===== src/rtl/csr_pkg.sv =====
// Shared constants for the CSR file: address map, access opcodes and legal counter widths.
package csr_pkg;

  localparam logic [11:0] ADR_CYCLE         = 12'hC00;
  localparam logic [11:0] ADR_CYCLEH        = 12'hC80;
  localparam logic [11:0] ADR_INSTRET       = 12'hC02;
  localparam logic [11:0] ADR_INSTRETH      = 12'hC82;
  localparam logic [11:0] ADR_MCYCLE        = 12'hB00;
  localparam logic [11:0] ADR_MCYCLEH       = 12'hB80;
  localparam logic [11:0] ADR_MINSTRET      = 12'hB02;
  localparam logic [11:0] ADR_MINSTRETH     = 12'hB82;
  localparam logic [11:0] ADR_MSCRATCH      = 12'h340;
  localparam logic [11:0] ADR_MCOUNTINHIBIT = 12'h320;

  localparam logic [1:0] OP_READ = 2'b00;
  localparam logic [1:0] OP_RW   = 2'b01;
  localparam logic [1:0] OP_RS   = 2'b10;
  localparam logic [1:0] OP_RC   = 2'b11;

  localparam int CNT_WIDTH_MIN = 33;
  localparam int CNT_WIDTH_MAX = 64;

endpackage


===== src/rtl/csr_counter.sv =====
// Free-running counter with independent lo/hi half writes; a write of either half
// suppresses the increment for that cycle.
module csr_counter
  import csr_pkg::*;
#(
  parameter int WIDTH = 64
) (
  input  logic             clk,
  input  logic             rst,
  input  logic             inc_en_i,
  input  logic             wr_lo_i,
  input  logic             wr_hi_i,
  input  logic [31:0]      wdata_lo_i,
  input  logic [WIDTH-33:0] wdata_hi_i,
  output logic [WIDTH-1:0] count_o
);

  logic [WIDTH-1:0] count_q, count_d;

  always_comb begin
    count_d = count_q;
    if (wr_lo_i || wr_hi_i) begin
      if (wr_lo_i) count_d[31:0] = wdata_lo_i;
      if (wr_hi_i) count_d[WIDTH-1:32] = wdata_hi_i;
    end else if (inc_en_i) begin
      count_d = count_q + WIDTH'(1);
    end
  end

  always_ff @(posedge clk) begin
    if (rst) count_q <= '0;
    else     count_q <= count_d;
  end

  assign count_o = count_q;

endmodule


===== src/rtl/csr_file.sv =====
// Machine CSR file: cycle/instret counters, mscratch, optional mcountinhibit.
// Optional feature macro: CSR_INHIBIT_EN adds mcountinhibit at 0x320.
module csr_file
  import csr_pkg::*;
#(
  parameter int          COUNTER_WIDTH = 64,
  parameter logic [31:0] MSCRATCH_RST  = 32'h0
) (
  input  logic        clk,
  input  logic        rst,
  input  logic        csr_req,
  input  logic [1:0]  csr_op,
  input  logic [11:0] csr_adr,
  input  logic [31:0] csr_wdata,
  input  logic        instr_retired,
  output logic [31:0] csr_rdata,
  output logic        csr_valid,
  output logic        csr_illegal
);

  logic [COUNTER_WIDTH-1:0] cycle_cnt, instret_cnt;
  logic [63:0] cycle_ext, instret_ext;
  logic [31:0] mscratch_q;
  logic [31:0] rdata_q;
  logic        valid_q, illegal_q;
  logic        inh_cy, inh_ir;

  logic [31:0] old_val, new_val;
  logic        mapped, read_only, is_write, illegal, do_write;

  assign cycle_ext   = 64'(cycle_cnt);
  assign instret_ext = 64'(instret_cnt);

  always_comb begin
    old_val   = '0;
    mapped    = 1'b1;
    read_only = 1'b0;
    case (csr_adr)
      ADR_CYCLE:     begin old_val = cycle_ext[31:0];    read_only = 1'b1; end
      ADR_CYCLEH:    begin old_val = cycle_ext[63:32];   read_only = 1'b1; end
      ADR_INSTRET:   begin old_val = instret_ext[31:0];  read_only = 1'b1; end
      ADR_INSTRETH:  begin old_val = instret_ext[63:32]; read_only = 1'b1; end
      ADR_MCYCLE:    old_val = cycle_ext[31:0];
      ADR_MCYCLEH:   old_val = cycle_ext[63:32];
      ADR_MINSTRET:  old_val = instret_ext[31:0];
      ADR_MINSTRETH: old_val = instret_ext[63:32];
      ADR_MSCRATCH:  old_val = mscratch_q;
`ifdef CSR_INHIBIT_EN
      ADR_MCOUNTINHIBIT: old_val = {29'b0, inh_ir, 1'b0, inh_cy};
`endif
      default:       mapped = 1'b0;
    endcase
  end

  // RS/RC with an empty mask is a pure read, so it is legal even on read-only CSRs.
  always_comb begin
    is_write = (csr_op == OP_RW) || ((csr_op != OP_READ) && (csr_wdata != 32'b0));
    case (csr_op)
      OP_RW:   new_val = csr_wdata;
      OP_RS:   new_val = old_val | csr_wdata;
      OP_RC:   new_val = old_val & ~csr_wdata;
      default: new_val = old_val;
    endcase
  end

  assign illegal  = !mapped || (read_only && is_write);
  assign do_write = csr_req && !illegal && is_write;

`ifdef CSR_INHIBIT_EN
  logic inh_cy_q, inh_ir_q;
  always_ff @(posedge clk) begin
    if (rst) begin
      inh_cy_q <= 1'b0;
      inh_ir_q <= 1'b0;
    end else if (do_write && csr_adr == ADR_MCOUNTINHIBIT) begin
      inh_cy_q <= new_val[0];
      inh_ir_q <= new_val[2];
    end
  end
  assign inh_cy = inh_cy_q;
  assign inh_ir = inh_ir_q;
`else
  assign inh_cy = 1'b0;
  assign inh_ir = 1'b0;
`endif

  csr_counter #(.WIDTH(COUNTER_WIDTH)) u_cycle (
    .clk        (clk),
    .rst        (rst),
    .inc_en_i   (!inh_cy),
    .wr_lo_i    (do_write && csr_adr == ADR_MCYCLE),
    .wr_hi_i    (do_write && csr_adr == ADR_MCYCLEH),
    .wdata_lo_i (new_val),
    .wdata_hi_i (new_val[COUNTER_WIDTH-33:0]),
    .count_o    (cycle_cnt)
  );

  csr_counter #(.WIDTH(COUNTER_WIDTH)) u_instret (
    .clk        (clk),
    .rst        (rst),
    .inc_en_i   (instr_retired && !inh_ir),
    .wr_lo_i    (do_write && csr_adr == ADR_MINSTRET),
    .wr_hi_i    (do_write && csr_adr == ADR_MINSTRETH),
    .wdata_lo_i (new_val),
    .wdata_hi_i (new_val[COUNTER_WIDTH-33:0]),
    .count_o    (instret_cnt)
  );

  always_ff @(posedge clk) begin
    if (rst) begin
      mscratch_q <= MSCRATCH_RST;
      rdata_q    <= '0;
      valid_q    <= 1'b0;
      illegal_q  <= 1'b0;
    end else begin
      if (do_write && csr_adr == ADR_MSCRATCH) mscratch_q <= new_val;
      valid_q <= csr_req;
      if (csr_req) begin
        rdata_q   <= illegal ? 32'b0 : old_val;
        illegal_q <= illegal;
      end
    end
  end

  assign csr_rdata   = rdata_q;
  assign csr_valid   = valid_q;
  assign csr_illegal = illegal_q;

endmodule


===== config.mk =====
export PLATFORM = asap7
export DESIGN_NAME = csr_file
export DESIGN_NICKNAME = d
export VERILOG_FILES = /design/src/rtl/csr_pkg.sv /design/src/rtl/csr_counter.sv /design/src/rtl/csr_file.sv
export SDC_FILE = /design/constraint.sdc
export NUM_CORES = 1
export LEC_CHECK = 0
export BUFFER_PORTS_ARGS = -buffer_cell BUFx2_ASAP7_75t_R
export CAP_MARGIN = 25
export CORE_MARGIN = 2
export CORE_UTILIZATION = 56
export CORNER = BC
export CTS_CLUSTER_DIAMETER = 20
export DETAILED_ROUTE_END_ITERATION = 10
export GPL_TIMING_DRIVEN = 0
export PLACE_DENSITY = 0.81
export SYNTH_ARGS = -nofsm -noshare
export SYNTH_HDL_FRONTEND = slang
export SYNTH_SLANG_ARGS = --single-unit

===== constraint.sdc =====
# times in ps, capacitances in fF
create_clock -name clk -period 270 [get_ports clk]
set_input_delay 27 -clock clk [delete_from_list [all_inputs] [get_ports clk]]
set_output_delay 27 -clock clk [all_outputs]
set_load 10 [all_outputs]

# Word-level counts from Yosys, hierarchy flattened
# Index checks and enable logic that the tools add are counted.
[totals]
inputBits = 50
regBits = 194
wordCells = 67
[op_classes]
addsub = 2
n_reduce_logical = 26
eq_ne = 16
mux = 12
bitwise_logic = 3
[op_table]
columns = ["operator", "n"]
rows = [
  ["$mux W64", 3],
  ["$mux W32", 5],
  ["$pmux W32 S5", 1],
  ["$add A64 B1 Y64 const B", 2],
  ["$eq A12 B12 Y1 const B", 8],
  ["$pmux W32 S3", 1],
  ["$and A32 B32 Y32", 1],
  ["$not A32 Y32", 1],
  ["$or A32 B32 Y32", 1],
  ["$reduce_bool A32 Y1", 1],
  ["$eq A12 B10 Y1 const B", 1],
  ["$logic_and A1 B1 Y1", 9],
  ["$reduce_or A9 Y1", 1],
  ["$ne A2 B1 Y1 const B", 4],
  ["$reduce_or A2 Y1", 4],
  ["$eq A2 B2 Y1 const B", 2],
  ["$logic_or A1 B1 Y1", 4],
  ["$reduce_and A2 Y1", 2],
  ["$reduce_bool A2 Y1", 2],
  ["$reduce_or A4 Y1", 1],
  ["$eq A2 B1 Y1 const B", 1],
  ["$logic_not A1 Y1", 2],
  ["$mux W1", 2],
]

# Longest topological paths before layout
# Gate-level depths: netlist of the first run.
[depth]
depth_word = 12
ltp_mapped = 12
ltp_nobuf = 8

# By module
# From an unflattened synthesis of the first run, not the netlist that was laid out.
[unflattened]
cells_unflattened = 1916
area_unflattened_um2 = 214.763
[modules_own_cells]
columns = ["module", "area_per_inst_um2", "cells_per_inst", "instances"]
rows = [
  ["csr_counter", 70.334, 629, 2],
  ["csr_file", 74.096, 658, 1],
]

# Least setup slack after synthesis of the first run
# OpenSTA, ideal clock, no wires.
[synth_path]
path_type = "reg2reg"
start = "register u_instret.count_q[0], in the netlist u_instret.count_o[0]"
end = "register u_instret.count_q[59], in the netlist u_instret.count_o[59]"
path_buffers = 0
slack_ps = -40.6
t_required_ps = 254.8
path_stages_with_launch = 9
arrival_time_ps = 295.5
period_less_slack_ps = 310.6
path_cell_list = "DFFHQNx1 OR5x2 OR5x2 OR3x1 OR4x1 OR4x1 XOR2x2 AO21x1 OA211x2"
[synth_via]
elab_chain_cells = 3
[synth_rtl]
columns = ["element", "line_no", "source"]
rows = [
  ["from (decl)", "csr_counter.sv:18", "logic [WIDTH-1:0] count_q, count_d;"],
  ["from (signal assigned)", "csr_counter.sv:32", "else count_q <= count_d;"],
  ["$add A64 B1 Y64", "csr_counter.sv:26", "count_d = count_q + WIDTH'(1);"],
  ["$mux W64", "csr_counter.sv:25", "end else if (inc_en_i) begin"],
  ["$mux W64", "csr_counter.sv:22", "if (wr_lo_i || wr_hi_i) begin"],
]
# No other way between the ends. The select of a mux whose other input is x is not followed.
# A chain may end at the register's enable or synchronous reset.

# Worst setup path in the final report of the first run
[layout_path]
start = "register u_instret.count_q[22], in the netlist u_instret.count_o[22]"
end = "register u_instret.count_q[58], in the netlist u_instret.count_o[58]"
# Same word-level chain as after synthesis.

==> results of run 1 <==
-- per-layer routing --
metal | global-route usage (%) | share of wire [%] | up-vias
M6 | 0.436 | 0.59 | 17
M2 | 33.4 | 27 | 10300
M4 | 9.23 | 21 | 462
M7 | 1.11 | 0.78 | -
M3 | 30.7 | 43 | 2754
M5 | 8.54 | 8.3 | 41
M1 | - | - | 6887
-- sequential cells by signal (all words and copies together) (netlist names) --
register and count:
u_cycle.count_o 64, u_instret.count_o 64, csr_rdata 32, mscratch_q 32, csr_illegal 1, csr_valid 1
-- critical path: stages (launching register included) --
cell      delay [ps]
DFFHQNx2          58
OR4x1             33
OR4x2             40
OR3x1             28
OR4x2             39
OR4x1             33
BUFx3             17
AND3x1            12
AO21x1            15
OA211x2           22
-- cell families (layout without fill, tap and decap cells) --
group                  Yosys count  after routing  synth area share (%)
flip-flops                     194            194                  26.5
buffers and inverters          292            514                  8.13
AND/OR/NAND/NOR                579            579                  25.5
XOR/XNOR                        38             38                  2.85
AO/OA/AOI/OAI                  636            636                  37.1
-- layout make-up --
type                            instances  area [µm²]
Multi-Input combinational cell       1253         141
Inverter                              146        6.40
Sequential cell                       194        57.1
Tap cell                              142        4.14
Timing Repair Buffer                  191        15.8
Clock inverter                         14        2.83
Fill cell                            1839         130
Buffer                                145        12.1
Clock buffer                           18        3.60
-- how the worst min path moves through the flow --
stage | endpoint | slack (ps) | cells after the start
3_3_place_gp | csr_rdata[6]$_SDFFE_PP0P_ | 45 | 2
5_1_grt | u_instret.count_o[51]$_SDFFE_PP0P_ | 0.2 | 5
3_5_place_dp | csr_rdata[10]$_SDFFE_PP0P_ | 45 | 2
2_1_floorplan | u_cycle.count_o[57]$_SDFFE_PP0P_ | 43 | 1
4_1_cts | u_instret.count_o[51]$_SDFFE_PP0P_ | 0.7 | 5
6_report | u_instret.count_o[51]$_SDFFE_PP0P_ | 2 | 5
-- Yosys cell counts, types with 32 or more instances --
cell type,count
XNOR2x2,33
OA21x2,89
AOI21x1,53
AND3x1,48
OA22x2,34
INVx1,145
NOR2x1,51
OAI21x1,49
OA211x2,108
AOI211x1,32
NAND2x1,123
BUFx2,129
OR5x1,38
OR2x2,73
DFFHQNx1,194
OR4x1,69
AO21x1,110
AND2x2,57
OR3x1,81
-- power by group --
group          total [mW]  switching (mW)  leakage [nW]  internal [mW]
Sequential           1.12          0.0206          33.5           1.10
Clock               0.933           0.507          4.81          0.426
Combinational       0.346           0.207           138          0.139
-- repair_timing --
action,in CTS,in global routing
endpoints found under the setup margin,72,68
hold endpoints to repair,2,0
setup buffers,83,30
pin swaps,56,45
gates resized for setup,57,13
hold buffers,1,0
-- metrics by stage --
stage	util, %	hold WS [ps]	std cells
3_5_place_dp	60.4	45.0	1962
3_3_place_gp	60.4	44.8	1962
5_1_grt	65.1	0.183	2103
4_1_cts	64.4	0.716	2078
2_1_floorplan	-	42.5	1739
6_report	65.1	1.72	2103
-- layout by cell type, fill, tap and decap left out, types with 6 or more instances in the layout --
| master | count |
|---|---|
| OAI21x1 | 49 |
| AND2x2 | 54 |
| AND4x1 | 14 |
| OA21x2 | 89 |
| OR4x1 | 65 |
| AO22x2 | 7 |
| OA22x2 | 34 |
| OR5x1 | 37 |
| AND3x1 | 48 |
| OA31x2 | 9 |
| AO211x2 | 8 |
| BUFx10 | 16 |
| OAI22x1 | 14 |
| BUFx4f | 9 |
| INVx1 | 145 |
| OA222x2 | 28 |
| DFFHQNx1 | 158 |
| DFFHQNx2 | 36 |
| BUFx3 | 124 |
| AO22x1 | 22 |
| AO32x1 | 30 |
| AO31x2 | 7 |
| NOR2x1 | 48 |
| OR3x2 | 10 |
| BUFx2 | 186 |
| OR3x1 | 76 |
| AO221x1 | 22 |
| AOI221x1 | 9 |
| NOR3x1 | 6 |
| XNOR2x2 | 33 |
| BUFx6f | 17 |
| AOI21x1 | 53 |
| AOI211x1 | 32 |
| OR2x2 | 72 |
| NAND2x1 | 121 |
| OA211x2 | 108 |
| AO21x1 | 109 |
==> impl_metrics.csv, run 1 <==
group,metric,value,unit
route,drt_wl_total,8100,µm
worst_setup_path,r2r_end,"u_instret.count_o[58]$_SDFFE_PP0P_",
placed_design,gp_congestion,0.718,
grt,track_usage,16.7,%
final_layout,area_delta_synth_final,13.5,%
route,firstDrtPassIters,5,
clock_tree,clk_pin_slew,16,ps
sta,setup_viol,49,
logic_synthesis,synthArstFlopShare,0,%
die,core,373,µm²
pwr,total_power,2.40,mW
grt,gr-total-overflow,0,
sta,rsz0062_at_grt,"true",
placed_design,io_buffer_count,81,
logic_synthesis,synth_ff_type,"DFFHQNx1",
logic_synthesis,syn_nets,1789,
sta,slew_headroom,75.5,%
final_layout,drive_gt1_share,45.6,%
worst_setup_path,worst-r2r-cell-count,9,
worst_hold_path,hp-class,"primary input to register",
worst_setup_path,ff2ff_setup_slack,-33,ps
clock_tree,clock-sinks,194,
die,io_pins,84,
route,wl_m4,1700,µm
pwr,p_leak,176,nW
worst_setup_path,critPathKind,"register to register",
logic_synthesis,ys_seq_area_share,26.5,%
sta,fin_setup_tns,-644,ps
route,wl_m3,3450,µm
logic_synthesis,yosysTopAreaCellShare,26.5,%
placed_design,hpwl,6110,µm
clock_tree,clockRootBuffer,"BUFx4",
grt,grt_pass1_vias,17300,
logic_synthesis,synth-seq-cells,194,
sta,min_period,303,ps
die,row_count,71,
worst_setup_path,end_kind,"register",
die,die_x,23.5,µm
run_status,status,"finished with violations",
logic_synthesis,yosysWarnings,1,
final_layout,design_area,243,µm²
worst_setup_path,crit_fanout,6,
placed_design,placed_area,225,µm²
route,drtIter0Drc,549,
grt,grt_pass1_wl,11200,µm
pwr,power_density,9880,nW/µm²
worst_setup_path,crit_start,"u_instret.count_o[22]$_SDFFE_PP0P_",
final_layout,diodes,0,
worst_setup_path,worstSetupStartpointType,"register",
clock_tree,htree_levels,4,
clock_tree,cts_tree,"done",
sta,hold_viol,0,
worst_setup_path,r2r_start,"u_instret.count_o[22]$_SDFFE_PP0P_",
clock_tree,cts_buffers,17,
clock_tree,clock_path_buffers,2,
logic_synthesis,syn-cell-area,214,µm²
grt,grt_max_degree,20,
logic_synthesis,syn_avg_cell_area,0.123,µm²
job,cap_violations,0,
final_layout,fin_nets,1998,
sta,fin_ws,-33.0,ps
route,via_per_inst,9.75,
clock_tree,clk_latency,71,ps
worst_setup_path,required,337,ps
worst_setup_path,timing.critical_path.to,"u_instret.count_o[58]$_SDFFE_PP0P_",
logic_synthesis,synthTopCellsByArea,"DFFHQNx1, OA211x2, NAND2x1",
route,drc_errors,0,
run_status,violations,"negative setup slack",
logic_synthesis,syn_inst,1739,
route,wl_m2,2170,µm
route,post_drt_wl_per_cell,3.85,µm
pwr,ir_worst_vdd,6360,µV
sta,clock_skew,6.63,ps
logic_synthesis,post-synth-top-area-cell,"DFFHQNx1",
sta,tightest_slew,78.4,ps
die,dieArea,554,µm²
sta,period_share,112,%
worst_hold_path,min_from,"rst",
worst_setup_path,cp.arrival,370,ps
placed_design,place_ws,-66.3,ps
logic_synthesis,synth_cell_type_count,45,
die,fp.dieH,23.5,µm
sta,max_freq,3300,MHz
sta,slew_viol_final,0,
route,detail-route-antenna-nets,0,
die,start_util,57.3,%
route,vias,20500,
(Power assumes the default switching activity.)
==> run 2: changes to the inputs <==
--- a/config.mk
+++ b/config.mk
@@ -7,7 +7,7 @@
 export LEC_CHECK = 0
 export BUFFER_PORTS_ARGS = -buffer_cell BUFx2_ASAP7_75t_R
 export CAP_MARGIN = 25
-export CORE_MARGIN = 2
+export CORE_MARGIN = 1.2
 export CORE_UTILIZATION = 56
 export CORNER = BC
 export CTS_CLUSTER_DIAMETER = 20
==> impl_metrics.csv, run 2 (synthesis results as in run 1) <==
group,metric,value,unit
sta,clock_skew,7.59,ps
sta,tightest_slew,75.3,ps
worst_setup_path,r2r_start,"u_instret.count_o[3]$_SDFFE_PP0P_",
job,cap_violations,0,
sta,slew_viol_final,0,
worst_setup_path,end_kind,"register",
sta,fin_ws,-30.1,ps
sta,rsz0062_at_grt,"true",
grt,gr-total-overflow,0,
route,drt_wl_total,8120,µm
sta,min_period,300,ps
die,dieArea,481,µm²
worst_setup_path,critPathKind,"register to register",
final_layout,design_area,243,µm²
worst_setup_path,cp_common_cell,"OR5x2",
worst_setup_path,ff2ff_setup_slack,-30,ps
final_layout,layout_commonest_cell,"BUFx2",
placed_design,gp_congestion,0.728,
clock_tree,clock-sinks,194,
sta,whs,6.07,ps
run_status,status,"finished with violations",
route,via_per_inst,9.92,
route,detail-route-antenna-nets,0,
clock_tree,clk_pin_slew,15,ps
grt,track_usage,19.5,%
worst_setup_path,crit_fanout,4,
sta,hold_viol,0,
worst_hold_path,min_from,"csr_wdata[30]",
worst_setup_path,worstSetupStartpointType,"register",
placed_design,hpwl,6000,µm
pwr,ir_worst_vdd,4640,µV
run_status,violations,"negative setup slack",
sta,max_freq,3330,MHz
grt,grt_max_degree,18,
die,fp.dieH,21.9,µm
grt,grt_use_m2,38.3,%
sta,setup_viol,50,
final_layout,fin_nets,2003,
worst_setup_path,crit_start,"u_instret.count_o[3]$_SDFFE_PP0P_",
worst_hold_path,hold_depth,4,
clock_tree,htree_levels,4,
worst_hold_path,hp-class,"primary input to register",
die,die_x,21.9,µm
die,row_count,71,
placed_design,io_buffer_count,81,
sta,fin_setup_tns,-571,ps
grt,grt_pass1_wl,11100,µm
die,start_util,57.3,%
placed_design,placed_area,225,µm²
worst_setup_path,cp.arrival,360,ps
die,io_pins,84,
route,drc_errors,0,
route,firstDrtPassIters,5,
sta,period_share,111,%
clock_tree,clock_path_buffers,2,
final_layout,area_delta_synth_final,13.7,%
worst_setup_path,crit_path_cell_trace,"OR5x2 > OR5x2 > OR3x1 > OR4x2 > OR4x1 > BUFx3 > OAI21x1 > AO21x1 > OA211x2",
final_layout,mostFrequentLayoutCells,"BUFx2, DFFHQNx1, INVx1, BUFx3, NAND2x1",
final_layout,diodes,0,
grt,grt_use_m3,35.6,%
pwr,p_leak,178,nW
worst_setup_path,cpPeakStageDelay,45,ps
die,core,373,µm²
sta,slew_headroom,76.5,%
grt,grt_pass1_vias,17500,
clock_tree,clk_latency,71,ps
final_layout,drive_gt1_share,45.7,%
worst_setup_path,r2r_end,"u_instret.count_o[60]$_SDFFE_PP0P_",
clock_tree,cts_tree,"done",
grt,gr-usage-m4,11.8,%
route,post_drt_wl_per_cell,3.85,µm
route,vias,20900,
clock_tree,clockRootBuffer,"BUFx4",
worst_hold_path,min_to,"u_cycle.count_o[62]$_SDFFE_PP0P_",
route,drtIter0Drc,690,
pwr,power_density,10100,nW/µm²
grt,grt.busiest_layer,"M2",
worst_setup_path,worst-r2r-cell-count,9,
worst_setup_path,critPathSlowestCell,"OR5x2",
worst_setup_path,required,330,ps
clock_tree,cts_buffers,17,
-- run 2: cell count changes in the layout (fill, tap and decap cells not counted), sizes merged --
cell     before  now
BUF         354  365
CKINVDC       6    3
INV         154  151
-- run 2: worst max path at each step --
stage / cells after the start / to / slack, ps
2_1_floorplan: 8 / u_instret.count_o[59]$_SDFFE_PP0P_ / -41
3_3_place_gp: 8 / u_instret.count_o[59]$_SDFFE_PP0P_ / -65
3_5_place_dp: 8 / u_instret.count_o[59]$_SDFFE_PP0P_ / -66
4_1_cts: 8 / u_instret.count_o[59]$_SDFFE_PP0P_ / -24
5_1_grt: 9 / u_instret.count_o[60]$_SDFFE_PP0P_ / -31
6_report: 9 / u_instret.count_o[60]$_SDFFE_PP0P_ / -30
-- run 2: where the power goes --
group	leakage (nW)	switching, mW	internal [mW]	total, mW
clock	5.32	0.467	0.525	0.992
combinational	139	0.210	0.138	0.348
sequential	33.5	0.0202	1.10	1.12
total	178	0.697	1.76	2.46
-- run 2: metrics by stage --
step                power (mW)  cells  utilization, %  setup WS [ps]
CTS                       2.44   2088            64.7          -23.6
global route              2.48   2108            65.2          -31.3
detailed placement        1.48   1962            60.4          -65.8
finish                    2.46   2108            65.2          -30.1
global placement          1.48   1962            60.4          -64.7
floorplan                 1.39   1739               -          -40.5
-- run 2: cell type report --
class	instances	area, µm²
multi-input cells	1253	140
fillers	1795	130
flip-flops and latches	194	57.1
repair buffers	198	16.7
plain buffers	143	11.8
inverters	146	6.42
clock buffers	24	4.81
well taps	142	4.14
clock inverters	8	1.53
-- run 2: per-layer routing --
metal | vias to the layer above | part of all wire (%) | routed length [µm]
M5 | 73 | 7.8 | 637
M1 | 6896 | - | -
M4 | 537 | 21 | 1740
M2 | 10600 | 26 | 2120
M3 | 2762 | 43 | 3520
M6 | 14 | 0.79 | 64
M7 | - | 0.55 | 45
-- run 2: worst max-delay path: cells and delay by family (launching register included) --
kind,cells,cell delay (ps)
compound gates,3,42
buf+inv,1,18
flops,1,45
simple gates,5,184
-- run 2: repair_timing --
action                                  4_1_cts  5_1_grt
endpoints found under the hold margin         2        2
endpoints found under the setup margin       73       63
gates resized for setup                      63       10
pin swaps                                    55       58
setup buffers                                93       23
hold buffers                                  1        1
==> run 3: changes to the inputs <==
--- a/config.mk
+++ b/config.mk
@@ -16,4 +16,7 @@
 export PLACE_DENSITY = 0.81
 export SYNTH_ARGS = -nofsm -noshare
 export SYNTH_HDL_FRONTEND = slang
+export SYNTH_HIERARCHICAL = 1
+export SYNTH_MINIMUM_KEEP_SIZE = 0
 export SYNTH_SLANG_ARGS = --single-unit
+export TNS_END_PERCENT = 50
==> impl_metrics.csv, run 3 <==
group,metric,value,unit
worst_setup_path,required,325,ps
pwr,ir_worst_vdd,5380,µV
final_layout,fin_nets,2124,
placed_design,place_ws,-130,ps
die,dieArea,483,µm²
worst_setup_path,end_kind,"register",
route,via_per_inst,9.57,
route,drt_wl_total,7660,µm
route,vias,21300,
grt,grt_pass1_vias,17400,
clock_tree,clk_latency,68,ps
logic_synthesis,synth-seq-cells,194,
pwr,power_density,9750,nW/µm²
final_layout,final_cells,2229,
placed_design,hpwl,5700,µm
logic_synthesis,syn_inst,1916,
final_layout,area_delta_synth_final,11.3,%
die,start_util,57.5,%
logic_synthesis,yosysTopAreaCellShare,26.3,%
placed_design,io_buffer_count,80,
die,die_x,22.0,µm
sta,tightest_slew,74.4,ps
placed_design,dpl.cell_count,2138,
logic_synthesis,post-synth-top-area-cell,"DFFHQNx1",
clock_tree,htree_levels,4,
placed_design,gp_congestion,0.742,
worst_setup_path,worstSetupStartpointType,"primary input",
die,core,374,µm²
sta,hold_viol,0,
placed_design,placed_area,226,µm²
sta,slew_viol_final,0,
logic_synthesis,synth_cell_type_count,39,
grt,grt_max_degree,19,
die,fp.dieH,22.0,µm
logic_synthesis,syn_nets,1966,
sta,setup_viol,44,
clock_tree,clockRootBuffer,"BUFx4",
final_layout,mostFrequentLayoutCells,"AO21x1, INVx1, DFFHQNx1, BUFx2, OR4x1",
clock_tree,clk_pin_slew,15,ps
sta,whs,8.21,ps
route,drtIter0Drc,721,
clock_tree,clock-sinks,194,
final_layout,utilization,64.0,%
die,io_pins,84,
route,wl_m3,3360,µm
logic_synthesis,syn-cell-area,215,µm²
route,detail-route-antenna-nets,0,
route,post_drt_wl_per_cell,3.43,µm
logic_synthesis,yosysMostFrequentCell,"AO21x1",
final_layout,diodes,0,
logic_synthesis,syn_avg_cell_area,0.112,µm²
logic_synthesis,synthTopCellsByArea,"DFFHQNx1, AO21x1, OR4x1",
logic_synthesis,synthArstFlopShare,0,%
worst_setup_path,cpPeakStageDelay,34,ps
pwr,total_power,2.33,mW
route,wl_m4,1720,µm
grt,grt_pass1_wl,10600,µm
clock_tree,cts_tree,"done",
sta,max_freq,3570,MHz
die,row_count,71,
worst_setup_path,critPathSlowestCell,"OR5x2",
sta,rsz0062_at_grt,"true",
grt,gr-total-overflow,0,
sta,min_period,280,ps
logic_synthesis,synth_ff_type,"DFFHQNx1",
logic_synthesis,yosysWarnings,34,
worst_setup_path,critPathKind,"primary input to register",
sta,fin_ws,-9.87,ps
clock_tree,cts_buffers,17,
sta,period_share,104,%
worst_setup_path,crit_fanout,10,
route,wl_m2,2070,µm
logic_synthesis,synth_common_cells,"AO21x1, INVx1, DFFHQNx1",
final_layout,drive_gt1_share,30.3,%
route,drc_errors,0,
final_layout,layout_commonest_cell,"AO21x1",
logic_synthesis,ys_seq_area_share,26.3,%
worst_hold_path,hp-class,"primary input to register",
worst_setup_path,crit_path_cell_trace,"BUFx6f > OR3x2 > OR2x2 > OR5x2 > AO21x2 > OR4x1 > OR2x2 > NOR2x1 > BUFx6f > INVx2 > NAND2x2 > AND2x2 > BUFx4f > AO21x1 > AO22x1 > AND2x2",
sta,clock_skew,5.37,ps
final_layout,design_area,239,µm²
job,cap_violations,0,
sta,fin_setup_tns,-127,ps
clock_tree,clock_path_buffers,2,
run_status,status,"finished with violations",
worst_setup_path,cp.arrival,335,ps
sta,slew_headroom,76.7,%
route,firstDrtPassIters,5,
run_status,violations,"negative setup slack",
grt,track_usage,18.1,%
pwr,p_leak,169,nW
## run 3: path summary, 6_finish.rpt
check / from / endpoint / slack (ps) / cells past startpoint
setup / recovery: csr_adr[0] / u_instret/count_o[25]$_SDFFE_PP0P_ / -10 / 16
hold / removal: csr_req / csr_illegal$_SDFFE_PP0P_ / 8 / 4
setup reg to reg: u_cycle/count_o[12]$_SDFFE_PP0P_ / u_cycle/count_o[56]$_SDFFE_PP0P_ / -5 / 8
hold reg to reg: csr_rdata[22]$_SDFFE_PP0P_ / csr_rdata[22]$_SDFFE_PP0P_ / 47 / 2
## run 3: logic make-up (layout without fill, tap and decap cells)
logic type	after synthesis	count (layout)	share of synthesized area, %
DFF	194	194	26.3
xor gates and xnor gates	20	20	1.49
and+or+nand+nor	740	742	33.1
other	1	1	0.0204
buffers and inverters	388	557	10.6
AOI/OAI and AO/OA	573	573	28.4
## run 3: where the power goes
| group | switching, mW | leakage [nW] | internal (mW) |
|---|---|---|---|
| registers | 0.00154 | 32.3 | 1.08 |
| logic | 0.196 | 132 | 0.136 |
| clock network | 0.472 | 4.78 | 0.440 |
## run 3: worst max-delay path: cells and delay by family
kind	cells	cell delay, ps
AOI/OAI and AO/OA	3	51
buffers and inverters	4	60
and+or+nand+nor	9	192
## run 3: per-layer routing
layer | vias up | part of all wire, % | GRT usage (%)
M7 | - | 0.48 | 0.714
M3 | 2758 | 44 | 33.7
M6 | 19 | 0.33 | 0.155
M5 | 45 | 5.8 | 6.48
M4 | 447 | 22 | 10.2
M1 | 7373 | - | -
M2 | 10700 | 27 | 38.4
## run 3: repair_timing
action                                  4_1_cts  5_1_grt
endpoints found under the hold margin         7        0
setup buffers                                34       14
gates cloned                                  1        7
pin swaps                                    26       34
endpoints found under the setup margin      125       99
hold buffers                                  3        0
gates resized for setup                      53       42
## run 3: layout make-up
| class | instances | area [µm²] |
|---|---|---|
| Sequential cell | 194 | 56.7 |
| Tap cell | 142 | 4.14 |
| Clock buffer | 19 | 3.83 |
| Fill cell | 1950 | 135 |
| Inverter | 227 | 9.97 |
| Multi-Input combinational cell | 1335 | 136 |
| Buffer | 161 | 14.8 |
| Timing Repair Buffer | 137 | 10.9 |
| Clock inverter | 13 | 2.22 |
| Tie cell | 1 | 0.0437 |
